File: config.mk
export PLATFORM = ihp-sg13g2
export DESIGN_NAME = evt_readout_seq
export DESIGN_NICKNAME = d
export VERILOG_FILES = /design/src/rtl/evt_readout_seq.sv
export SDC_FILE = /design/constraint.sdc
export NUM_CORES = 1
export LEC_CHECK = 0
export BUFFER_PORTS_ARGS = -buffer_cell sg13g2_buf_4
export CORE_MARGIN = 30
export CORE_UTILIZATION = 47
export CTS_BUF_LIST = sg13g2_buf_2 sg13g2_buf_4 sg13g2_buf_8
export DETAILED_ROUTE_END_ITERATION = 6
export PLACE_DENSITY = 0.83
export SLEW_MARGIN = 10
export SYNTH_ARGS = -nofsm -noshare
export SYNTH_HDL_FRONTEND = slang
export SYNTH_SLANG_ARGS = --single-unit
export TNS_END_PERCENT = 100
File: constraint.sdc
create_clock -name clk -period 2.6 [get_ports clk]
set_input_delay 0.65 -clock clk [delete_from_list [all_inputs] [get_ports clk]]
set_output_delay 0.65 -clock clk [all_outputs]
set_load 0.01 [all_outputs]
File: src/rtl/evt_readout_seq.sv
// Event readout sequencer: on trigger, drains one PKT_LEN-word packet from each
// FWFT channel buffer in order 0..N_CH-1 onto a single valid/ready stream.
module evt_readout_seq #(
  parameter int unsigned N_CH    = 16,
  parameter int unsigned PKT_LEN = 516,
  parameter int unsigned TIMEOUT = 4095
) (
  input  logic                 clk,
  input  logic                 reset_n,
  input  logic                 trig,
  input  logic [N_CH-1:0]      ch_empty,
  input  logic [16*N_CH-1:0]   ch_data,
  output logic [N_CH-1:0]      ch_rd,
  output logic [15:0]          out_data,
  output logic                 out_valid,
  input  logic                 out_ready,
  output logic                 out_sof,
  output logic                 out_eof,
  output logic                 busy,
  output logic                 abort,
  output logic [15:0]          evt_cnt,
  output logic [7:0]           lost_cnt,
  output logic [7:0]           abort_cnt,
  output logic                 err_timeout
);

  typedef enum logic [1:0] {S_IDLE, S_XFER, S_DONE, S_ABORT} state_t;

  localparam logic [3:0]  LAST_CH   = 4'(N_CH - 1);
  localparam logic [9:0]  LAST_WORD = 10'(PKT_LEN - 1);
  localparam logic [15:0] STALL_MAX = 16'(TIMEOUT - 1);

  state_t      state_q;
  logic [3:0]  ch_q;
  logic [9:0]  word_q;
  logic [15:0] stall_q;
  logic        busy_q;
  logic        abort_q;
  logic [15:0] evt_cnt_q;
  logic [7:0]  lost_cnt_q;
  logic [7:0]  abort_cnt_q;
  logic        err_q;

  logic        sel_empty;
  logic [15:0] sel_data;
  logic        accept;

  always_comb begin
    sel_empty = 1'b1;
    sel_data  = '0;
    for (int unsigned i = 0; i < N_CH; i++) begin
      if (ch_q == 4'(i)) begin
        sel_empty = ch_empty[i];
        sel_data  = ch_data[16*i +: 16];
      end
    end
  end

  assign out_data  = sel_data;
  assign out_valid = (state_q == S_XFER) && !sel_empty;
  assign accept    = out_valid && out_ready;
  assign out_sof   = out_valid && (ch_q == '0) && (word_q == '0);
  assign out_eof   = out_valid && (ch_q == LAST_CH) && (word_q == LAST_WORD);

  // Pops are gated by reset_n directly so a reset cycle never consumes a word.
  always_comb begin
    ch_rd = '0;
    for (int unsigned i = 0; i < N_CH; i++) begin
      ch_rd[i] = reset_n && accept && (ch_q == 4'(i));
    end
  end

  assign busy        = busy_q;
  assign abort       = abort_q;
  assign evt_cnt     = evt_cnt_q;
  assign lost_cnt    = lost_cnt_q;
  assign abort_cnt   = abort_cnt_q;
  assign err_timeout = err_q;

  always_ff @(posedge clk) begin
    if (!reset_n) begin
      state_q     <= S_IDLE;
      ch_q        <= '0;
      word_q      <= '0;
      stall_q     <= '0;
      busy_q      <= 1'b0;
      abort_q     <= 1'b0;
      evt_cnt_q   <= '0;
      lost_cnt_q  <= '0;
      abort_cnt_q <= '0;
      err_q       <= 1'b0;
    end else begin
      abort_q <= 1'b0;
      if (trig && (state_q != S_IDLE) && (lost_cnt_q != '1)) begin
        lost_cnt_q <= lost_cnt_q + 8'd1;
      end
      case (state_q)
        S_IDLE: begin
          if (trig) begin
            state_q <= S_XFER;
            ch_q    <= '0;
            word_q  <= '0;
            stall_q <= '0;
            busy_q  <= 1'b1;
          end
        end
        S_XFER: begin
          if (accept) begin
            stall_q <= '0;
            if (word_q == LAST_WORD) begin
              word_q <= '0;
              if (ch_q == LAST_CH) begin
                state_q   <= S_DONE;
                evt_cnt_q <= evt_cnt_q + 16'd1;
              end else begin
                ch_q <= ch_q + 4'd1;
              end
            end else begin
              word_q <= word_q + 10'd1;
            end
          end else if (!out_valid) begin
            // Counter/flag updates land on entry so they line up with the abort pulse.
            if (stall_q == STALL_MAX) begin
              state_q <= S_ABORT;
              busy_q  <= 1'b0;
              abort_q <= 1'b1;
              err_q   <= 1'b1;
              if (abort_cnt_q != '1) abort_cnt_q <= abort_cnt_q + 8'd1;
            end else begin
              stall_q <= stall_q + 16'd1;
            end
          end
        end
        S_DONE: begin
          state_q <= S_IDLE;
          busy_q  <= 1'b0;
        end
        S_ABORT: begin
          state_q <= S_IDLE;
        end
        default: begin
          state_q <= S_IDLE;
          busy_q  <= 1'b0;
        end
      endcase
    end
  end

endmodule

==> results of run 1 <==
worst reg2reg max path, stage by stage, from the launching register on:
cell and delay, ns:
dfrbpq_1 0.23, buf_2 0.16, nand2b_1 0.10, nor2_2 0.19, a221oi_1 0.18, buf_1 0.11
buf_1 0.07, a22oi_1 0.08, o21ai_1 0.15, o21ai_1 0.38, nand4_1 0.21, xor2_1 0.13
nor2_1 0.06
power groups by stage:
| stage | registers [W] | logic [W] | clock network (W) |
|---|---|---|---|
| after floorplan | 0.00142 | 0.000118 | 0 |
| after global placement | 0.00142 | 0.000408 | 0 |
| after detailed placement | 0.00142 | 0.000413 | 0 |
| after CTS | 0.00141 | 0.000415 | 0.000791 |
| after global routing | 0.00141 | 0.000449 | 0.000832 |
| final | 0.00141 | 0.000421 | 0.000781 |
cells in the final DEF, fill, tap and decap left out, types with 17 or more instances in the layout:
cell type / synthesis / final
buf_1: 38 / 63
o21ai_1: 37 / 37
xnor2_1: 19 / 19
nand3_1: 24 / 24
nor3_1: 33 / 33
a22oi_1: 135 / 135
dfrbpq_1: 67 / 67
inv_1: 28 / 41
tiehi: 1 / 67
buf_8: 3 / 19
xor2_1: 17 / 17
nand2_1: 31 / 30
nor2_1: 76 / 76
or2_1: 19 / 19
nand4_1: 43 / 43
buf_4: 5 / 346
a21oi_1: 24 / 24
kinds of logic (layout without fill, tap and decap cells):
kind of cell | after synthesis | in the layout | synth area share, %
and+or+nand+nor | 293 | 293 | 28.7
AOI/OAI and AO/OA | 208 | 208 | 23.2
DFF | 67 | 67 | 34.9
buffers and inverters | 85 | 480 | 7.14
other | 1 | 67 | 0.0772
muxes | 2 | 2 | 0.386
xor gates and xnor gates | 36 | 36 | 5.56
cells in the mapped netlist:
cell type,count
a21o_1,5
buf_8,3
nor2b_1,8
nand4_1,43
and2_1,11
tiehi,1
nor4_1,10
buf_1,38
xor2_1,17
nor2_2,3
nand3_1,24
nor3_1,33
nand2_2,3
buf_4,5
a21oi_1,24
o21ai_1,37
or2_1,19
and3_1,4
a21oi_2,2
and4_1,5
buf_2,11
a221oi_1,5
nand2_1,31
a22oi_1,135
nor3_2,1
nand3b_1,3
or3_1,6
nor4_2,2
nor2_1,76
nand2b_1,8
inv_1,28
dfrbpq_1,67
mux2_1,2
xnor2_1,19
or4_1,3
final cells by class:
cell class	instances	area, um2	share of cell area (%)
multi-input combinational	539	5450	35.2
inverter	28	152	0.985
sequential	67	3280	21.2
timing repair buffer	422	5630	36.4
clock buffer	17	401	2.59
tie	67	486	3.14
clock inverter	13	70.8	0.457
worst min-delay path by stage:
stage / to / slack [ns] / cells after the start
2_1_floorplan: stall_q[15] / 0.29 / 2
3_3_place_gp: stall_q[15] / 0.31 / 2
3_5_place_dp: stall_q[15] / 0.31 / 2
4_1_cts: stall_q[15] / 0.32 / 2
5_1_grt: stall_q[5] / 0.34 / 2
6_report: stall_q[15] / 0.32 / 2
registers in the layout, indices dropped and copies added (netlist names):
signal       cells
evt_cnt         16
stall_q         16
word_q          10
abort_cnt        8
lost_cnt         8
ch_q             4
state_q          2
abort            1
busy             1
err_timeout      1
per-layer routing:
layer / up-vias / GRT usage (%) / share of wire, %
Metal5: - / 0 / 0.15
Metal4: 7 / 0.988 / 6.9
Metal3: 339 / 22.0 / 48
Metal2: 3320 / 32.6 / 45
Metal1: 3471 / - / -
stage by stage:
stage               setup TNS [ns]  cell area (um2)
detailed placement               0            14900
CTS                              0            15400
floorplan                        0             9880
global route              -0.00361            15500
finish                           0            15500
global placement                 0            14900
repair_timing:
action | 4_1_cts | 5_1_grt
gates resized for setup | 0 | 7
setup buffers | 0 | 7
endpoints found under the hold margin | 0 | 0
endpoints found under the setup margin | 0 | 24
==> flow_metrics.env, run 1 <==
export IMPL_setup_viol=0
export IMPL_pre_cts_ws_ns=0.0318
export IMPL_yosys_top_cells_area="dfrbpq_1 35%, a22oi_1 16%, nor2_1 5.9%"
export IMPL_cts_tree="done"
export IMPL_cp_common_cell="buf_4"
export IMPL_crit_type="in -> out"
export IMPL_ant_nets=0
export IMPL_overflow=0
export IMPL_switchingPower_w=0.000452
export IMPL_r2r_end="stall_q[4]"
export IMPL_finClkSkew_ns=0.00389
export IMPL_pin_count=346
export IMPL_drt_iter0_drc=671
export IMPL_crit_buf_inv=4
export IMPL_grt_max_degree=17
export IMPL_vdd_drop_max_mv=5.52
export IMPL_drc=0
export IMPL_nWellTaps=0
export IMPL_area_growth_pct=64.6
export IMPL_root_buffer="buf_8"
export IMPL_setup_ws_ns=0.115
export IMPL_die_area_mm2=0.0406
export IMPL_dp_cells=1116
export IMPL_cts_sinks=67
export IMPL_cp_num_cells=11
export IMPL_die_w_um=201
export IMPL_rsz0062_at_grt="yes"
export IMPL_clk_pin_slew_worst_paths_ns=0.03
export IMPL_yosysTopAreaCell="dfrbpq_1"
export IMPL_layout_nets=1418
export IMPL_fillers=942
export IMPL_hold_buffers=0
export IMPL_violations="fanout limit"
export IMPL_antenna_found_initial=0
export IMPL_period_share_pct=95.6
export IMPL_syn_avg_cell_area_um2=13.6
export IMPL_dr_wl_metal4_um=3010
export IMPL_vias_per_cell=6.19
export IMPL_clkLatencyLatePin_ns=0.22
export IMPL_cap_violations=0
export IMPL_slowest_stage="a221oi_1"
export IMPL_drv_fanout=1
export IMPL_syn_inst=692
export IMPL_grt_pass1_vias=6741
export IMPL_p_per_area_mw_per_mm2=169
export IMPL_gp_congestion=0.781
export IMPL_slew_viol_final=0
export IMPL_port_buffers=345
export IMPL_drive_gt1_share_pct=33.8
export IMPL_critPathMaxFanout=4
export IMPL_wl_per_cell_um=37.6
export IMPL_rr_worst_depth=12
export IMPL_grt_usage_pct=13.6
export IMPL_start_kind="input port"
export IMPL_n_antenna_cell=0
export IMPL_fmax_mhz=402
export IMPL_synth_area_mm2=0.00940
export IMPL_cpPeakStageDelay_ns=0.25
export IMPL_yosysUniqueCellTypes=35
export IMPL_grt_pass1_wl_um=58000
export IMPL_core_region_area_mm2=0.0197
export IMPL_clockBufferDepth=2
export IMPL_hold_path_class="reg -> reg"
export IMPL_vias=7137
export IMPL_pwr_share_comb_pct=16.1
export IMPL_first_pass_iters=7
export IMPL_whs_ns=0.321
export IMPL_wl_metal2_um=19300
export IMPL_synth_seq_cells=67
export IMPL_worst_slew_pin_slew_ns=0.474
export IMPL_hold_path_startpoint="stall_q[15]"
export IMPL_pwr_share_seq_pct=54.0
export IMPL_cts_made_buffers=17
export IMPL_p_clk_share_pct=29.9
export IMPL_cp_required_ns=1.95
export IMPL_yosys_warnings=1
export IMPL_swShare_pct=17.3
export IMPL_synth_top_area_share_pct=34.9
export IMPL_fin_crit_ns=2.48
export IMPL_cp_top_family="compound AO/OA/AOI/OAI gates"
export IMPL_arrival_ns=1.83
export IMPL_p_leak_nw=385
export IMPL_path_cells="buf_4 -> nand2b_1 -> nand3_1 -> a221oi_1 -> o21ai_1 -> a21oi_2 -> nand2_2 -> buf_4 -> buf_1 -> nor3_1 -> buf_4"
export IMPL_cts_max_level=4
export IMPL_start_util_pct=47.6
export IMPL_p_total_w=0.00261
export IMPL_ys_seq_area_share_pct=34.9
export IMPL_cp_startpoint="ch_empty[12]"
export IMPL_finalWirelength_um=43400
export IMPL_power_internal_w=0.00216
export IMPL_finish_utilization_pct=78.4
export IMPL_r2r_start="ch_q[0]"
export IMPL_final_cells=1153
export IMPL_rows=37
export IMPL_finalHoldViolCount=0
export IMPL_crit_path_end="ch_rd[11]"
export IMPL_status="finished, violations left"
export IMPL_relSlewSlack_pct=81.1
export IMPL_dp_hpwl_um=38200
export IMPL_wl_metal3_um=20900
export IMPL_die_y_um=201
export IMPL_cp_end_kind="primary output"
export IMPL_r2r_slack_ns=0.42
No activity file was read; power rests on OpenSTA's default activity.
==> run 2, diff against run 1 <==
--- a/config.mk
+++ b/config.mk
@@ -7,10 +7,10 @@
 export LEC_CHECK = 0
 export BUFFER_PORTS_ARGS = -buffer_cell sg13g2_buf_4
 export CORE_MARGIN = 30
-export CORE_UTILIZATION = 47
+export CORE_UTILIZATION = 51
 export CTS_BUF_LIST = sg13g2_buf_2 sg13g2_buf_4 sg13g2_buf_8
 export DETAILED_ROUTE_END_ITERATION = 6
-export PLACE_DENSITY = 0.83
+export PLACE_DENSITY = 0.9
 export SLEW_MARGIN = 10
 export SYNTH_ARGS = -nofsm -noshare
 export SYNTH_HDL_FRONTEND = slang
==> constraint.sdc (replaced) <==
create_clock -name clk -period 2.9 [get_ports clk]
set_input_delay 0.725 -clock clk [delete_from_list [all_inputs] [get_ports clk]]
set_output_delay 0.725 -clock clk [all_outputs]
set_load 0.01 [all_outputs]
==> flow_metrics.env, run 2 (synthesis results as in run 1) <==
export IMPL_status="finished, violations left"
export IMPL_violations="fanout limit"
export IMPL_fmax_mhz=366
export IMPL_fin_crit_ns=2.74
export IMPL_root_buffer="buf_4"
export IMPL_start_kind="flop"
export IMPL_die_area_mm2=0.0383
export IMPL_n_antenna_cell=0
export IMPL_finClkSkew_ns=0.00711
export IMPL_cp_required_ns=2.17
export IMPL_mostFrequentLayoutCell="buf_4"
export IMPL_cts_made_buffers=17
export IMPL_p_total_w=0.00234
export IMPL_clkLatencyLatePin_ns=0.33
export IMPL_cp_common_cell="buf_1"
export IMPL_grt_usage_pct=14.6
export IMPL_die_y_um=196
export IMPL_first_pass_iters=5
export IMPL_arrival_ns=2.01
export IMPL_slowest_stage="nor2_1"
export IMPL_setup_viol=0
export IMPL_wl_per_cell_um=38.4
export IMPL_clockBufferDepth=2
export IMPL_slew_viol_final=0
export IMPL_dp_hpwl_um=38000
export IMPL_r2r_start="ch_q[0]"
export IMPL_gp_congestion=0.766
export IMPL_crit_buf_inv=3
export IMPL_antenna_found_initial=0
export IMPL_finalWirelength_um=43900
export IMPL_drt_iter0_drc=746
export IMPL_period_share_pct=94.3
export IMPL_overflow=0
export IMPL_r2r_slack_ns=0.50
export IMPL_hold_path_startpoint="abort_cnt[7]"
export IMPL_cp_top_family="simple AND/OR/NAND/NOR gates"
export IMPL_ant_nets=0
export IMPL_layout_nets=1408
export IMPL_drv_fanout=1
export IMPL_path_cells="buf_1 -> nand2_1 -> nor2_1 -> buf_1 -> a22oi_1 -> nand4_1 -> or2_1 -> buf_4"
export IMPL_port_buffers=345
export IMPL_rsz0062_at_grt="no"
export IMPL_critPathMaxFanout=8
export IMPL_area_growth_pct=63.4
export IMPL_r2r_end="stall_q[14]"
export IMPL_clk_pin_slew_worst_paths_ns=0.03
export IMPL_hold_path_class="reg -> reg"
export IMPL_rr_worst_depth=13
export IMPL_rows=35
export IMPL_grt_max_degree=17
export IMPL_cts_tree="done"
export IMPL_drive_gt1_share_pct=33.5
export IMPL_cts_max_level=4
export IMPL_mostFrequentLayoutCells="346 x buf_4, 135 x a22oi_1, 75 x nor2_1, 67 x dfrbpq_1, 67 x tiehi"
export IMPL_cts_sinks=67
export IMPL_grt_pass1_wl_um=60200
export IMPL_crit_type="reg -> out"
export IMPL_vdd_drop_max_mv=3.04
export IMPL_p_leak_nw=288
export IMPL_die_w_um=196
export IMPL_start_util_pct=52.5
export IMPL_setup_tns_ns=0
export IMPL_cap_violations=0
export IMPL_whs_path_depth=2
export IMPL_vias=7395
export IMPL_finalHoldViolCount=0
export IMPL_core_region_area_mm2=0.0179
export IMPL_grt_pass1_vias=6605
export IMPL_pin_count=346
export IMPL_holdPathEnd="abort_cnt[7]"
export IMPL_nWellTaps=0
export IMPL_vias_per_cell=6.47
export IMPL_relSlewSlack_pct=78.2
export IMPL_p_per_area_mw_per_mm2=153
export IMPL_cpPeakStageDelay_ns=0.40
export IMPL_drc=0
export IMPL_worst_slew_pin_slew_ns=0.546
export IMPL_cp_end_kind="primary output"
-- run 2: cell types whose count changed in the layout (fill, tap and decap cells not counted), sizes merged --
cell	delta
buf	-10
-- run 2: cell type report --
type                    count  area [um2]
multi-input cells         539        5460
flip-flops and latches     67        3280
repair buffers            412        5520
fillers                   746        2550
clock inverters            13        70.8
tie cells                  67         486
inverters                  28         152
clock buffers              17         392
-- run 2: how the worst max path moves through the flow --
stage                 startpoint           end  depth (start not counted)
finish                   ch_q[0]  out_data[12]                          8
global route             ch_q[2]      ch_rd[9]                          9
CTS                      ch_q[0]     ch_rd[10]                         10
detailed placement  ch_empty[12]      ch_rd[1]                         10
global placement    ch_empty[12]      ch_rd[1]                         10
floorplan           ch_empty[12]     ch_rd[10]                          9
-- run 2: what timing repair did --
item	4_1_cts	5_1_grt
hold buffers	0	0
resized for setup	0	5
setup endpoints to repair	0	24
setup buffers	0	1
-- run 2: through the flow --
| step | util [%] | setup slack [ns] | hold slack (ns) | area (um2) | instances |
|---|---|---|---|---|---|
| 2_1_floorplan | - | 0.360 | 0.288 | 9880 | 758 |
| 3_3_place_gp | 83.0 | 0.278 | 0.304 | 14900 | 1112 |
| 3_5_place_dp | 83.0 | 0.245 | 0.320 | 14900 | 1112 |
| 4_1_cts | 85.6 | 0.0747 | 0.327 | 15300 | 1142 |
| 5_1_grt | 85.8 | 0.00610 | 0.354 | 15400 | 1143 |
| 6_report | 85.8 | 0.164 | 0.327 | 15400 | 1143 |
-- run 2: power by group --
part / internal, W / switching [W] / total (W)
clock: 0.000428 / 0.000273 / 0.000702
combinational: 0.000238 / 0.000141 / 0.000379
sequential: 0.00126 / 0.00000453 / 0.00126
-- run 2: routing by layer --
layer   global-route usage [%]  up-vias  wire length, um
Metal2                    34.8     3470            19600
Metal4                   0.558        2             3310
Metal3                    24.2      468            20900
Metal1                       -     3455                -
Metal5                       0        -               18
-- run 2: worst register-to-register path, stage delays in order (launching register included) --
cell      delay [ns]
dfrbpq_1        0.27
buf_1           0.18
nand2b_2        0.17
nor2_2          0.21
a221oi_1        0.17
buf_1           0.12
o21ai_1         0.10
a21o_1          0.19
nand2_2         0.13
a21oi_2         0.17
buf_1           0.16
buf_1           0.19
or3_1           0.15
a21oi_1         0.07
==> run 3, diff against run 2 <==
--- a/config.mk
+++ b/config.mk
@@ -5,7 +5,7 @@
 export SDC_FILE = /design/constraint.sdc
 export NUM_CORES = 1
 export LEC_CHECK = 0
-export BUFFER_PORTS_ARGS = -buffer_cell sg13g2_buf_4
+export BUFFER_PORTS_ARGS = -buffer_cell sg13g2_buf_1
 export CORE_MARGIN = 30
 export CORE_UTILIZATION = 51
 export CTS_BUF_LIST = sg13g2_buf_2 sg13g2_buf_4 sg13g2_buf_8
==> flow_metrics.env, run 3 (synthesis results as in run 1) <==
export IMPL_multi_input_comb_area_mm2=0.00546
export IMPL_highest_layer="Metal5"
export IMPL_gp_congestion=0.771
export IMPL_nWellTaps=0
export IMPL_p_per_area_mw_per_mm2=170
export IMPL_grt_pass1_wl_um=54600
export IMPL_cts_tree="done"
export IMPL_die_w_um=196
export IMPL_start_util_pct=52.5
export IMPL_port_buffers=345
export IMPL_overflow=0
export IMPL_setup_tns_ns=0
export IMPL_cp_top_family="buffers and inverters"
export IMPL_crit_buf_inv=5
export IMPL_vdd_drop_max_mv=4.21
export IMPL_die_y_um=196
export IMPL_core_region_area_mm2=0.0179
export IMPL_clk_pin_slew_worst_paths_ns=0.03
export IMPL_ant_nets=0
export IMPL_vias_per_cell=6.35
export IMPL_crit_type="reg -> out"
export IMPL_vias=7291
export IMPL_drt_iter0_drc=742
export IMPL_drc=0
export IMPL_whs_ns=0.323
export IMPL_dr_wl_metal4_um=3570
export IMPL_slowest_stage="dfrbpq_1"
export IMPL_wl_metal2_um=17000
export IMPL_first_pass_iters=6
export IMPL_finalHoldViolCount=0
export IMPL_grt_max_degree=17
export IMPL_clockBufferDepth=2
export IMPL_grt_pass1_vias=6586
export IMPL_cts_max_level=4
export IMPL_relSlewSlack_pct=75.8
export IMPL_setup_viol=0
export IMPL_critPathMaxFanout=8
export IMPL_finClkSkew_ns=0.00437
export IMPL_slew_viol_final=0
export IMPL_hold_path_class="reg -> reg"
export IMPL_root_buffer="buf_4"
export IMPL_fillers=914
export IMPL_pin_count=346
export IMPL_n_antenna_cell=0
export IMPL_cpPeakStageDelay_ns=0.22
export IMPL_drv_fanout=1
export IMPL_violations="fanout limit"
export IMPL_clkLatencyLatePin_ns=0.33
export IMPL_wl_per_cell_um=34.0
export IMPL_hold_buffers=0
export IMPL_fmax_mhz=362
export IMPL_period_share_pct=95.2
export IMPL_grt_usage_pct=13.0
export IMPL_regArea_mm2=0.00328
export IMPL_antenna_found_initial=0
export IMPL_placed_area_mm2=0.0124
export IMPL_mostFrequentLayoutCells="410 x buf_1, 135 x a22oi_1, 72 x nor2_1, 67 x dfrbpq_1, 67 x tiehi"
export IMPL_cp_required_ns=2.17
export IMPL_area_growth_pct=37.2
export IMPL_stdcell_area_mm2=0.0129
export IMPL_rows=35
export IMPL_path_cells="buf_1 -> buf_2 -> nand2b_1 -> nand3_1 -> a221oi_1 -> buf_2 -> o21ai_1 -> a21oi_2 -> nand2_2 -> buf_2 -> nor3_1 -> buf_1"
export IMPL_drive_gt1_share_pct=3.48
export IMPL_layout_nets=1414
export IMPL_mostFrequentLayoutCell="buf_1"
export IMPL_status="finished, violations left"
export IMPL_die_area_mm2=0.0383
export IMPL_cts_made_buffers=17
export IMPL_dp_hpwl_um=33800
export IMPL_cp_end_kind="primary output"
export IMPL_cap_violations=0
export IMPL_cts_sinks=67
export IMPL_worst_slew_pin_slew_ns=0.606
export IMPL_finalWirelength_um=39100
export IMPL_p_leak_nw=367
export IMPL_arrival_ns=2.04
export IMPL_cp_common_cell="buf_2"
export IMPL_fin_crit_ns=2.76
export IMPL_wl_metal3_um=18100
export IMPL_rsz0062_at_grt="no"
export IMPL_start_kind="flop"
-- run 3: tightest hold or removal path, cell delays in order, from the launching register on --
cell      delay, ns
dfrbpq_1       0.20
inv_1          0.04
a21oi_1        0.05
-- run 3: layer usage --
layer / vias to the layer above / global-route usage (%)
Metal5: - / 0.324
Metal3: 459 / 20.8
Metal2: 3348 / 30.5
Metal4: 22 / 1.49
Metal1: 3462 / -
-- run 3: stage by stage --
step           worst slack (ns)  total power, W  std cells  utilization (%)
2_1_floorplan             0.360         0.00138        758                -
3_3_place_gp              0.284         0.00150       1115             69.2
3_5_place_dp              0.206         0.00151       1115             69.2
4_1_cts                  0.0466         0.00220       1145             71.8
5_1_grt                 0.00736         0.00227       1149             72.0
6_report                  0.139         0.00220       1149             72.0
-- run 3: path summary, 6_finish.rpt --
kind | startpoint | slack (ns) | cells after the start | endpoint
hold / removal | lost_cnt[7] | 0.32 | 2 | lost_cnt[7]
setup reg to reg | ch_q[1] | 0.53 | 14 | evt_cnt[2]
hold reg to reg | lost_cnt[7] | 0.32 | 2 | lost_cnt[7]
setup / recovery | ch_q[1] | 0.14 | 12 | ch_rd[7]
-- run 3: final cells by class --
class	instances	area share (%)
Sequential cell	67	25.4
Clock inverter	13	0.548
Multi-Input combinational cell	539	42.3
Tie cell	67	3.77
Inverter	28	1.18
Timing Repair Buffer	418	23.7
Clock buffer	17	3.04
-- run 3: where the power goes --
group / total, W / internal [W] / switching, W
sequential: 0.00126 / 0.00126 / 0.00000488
combinational: 0.000242 / 0.000105 / 0.000137
clock: 0.000692 / 0.000428 / 0.000263
total: 0.00220 / 0.00179 / 0.000405
-- run 3: repair_timing --
item	4_1_cts	5_1_grt
resized for setup	0	6
setup buffers	0	4
setup endpoints to repair	0	22
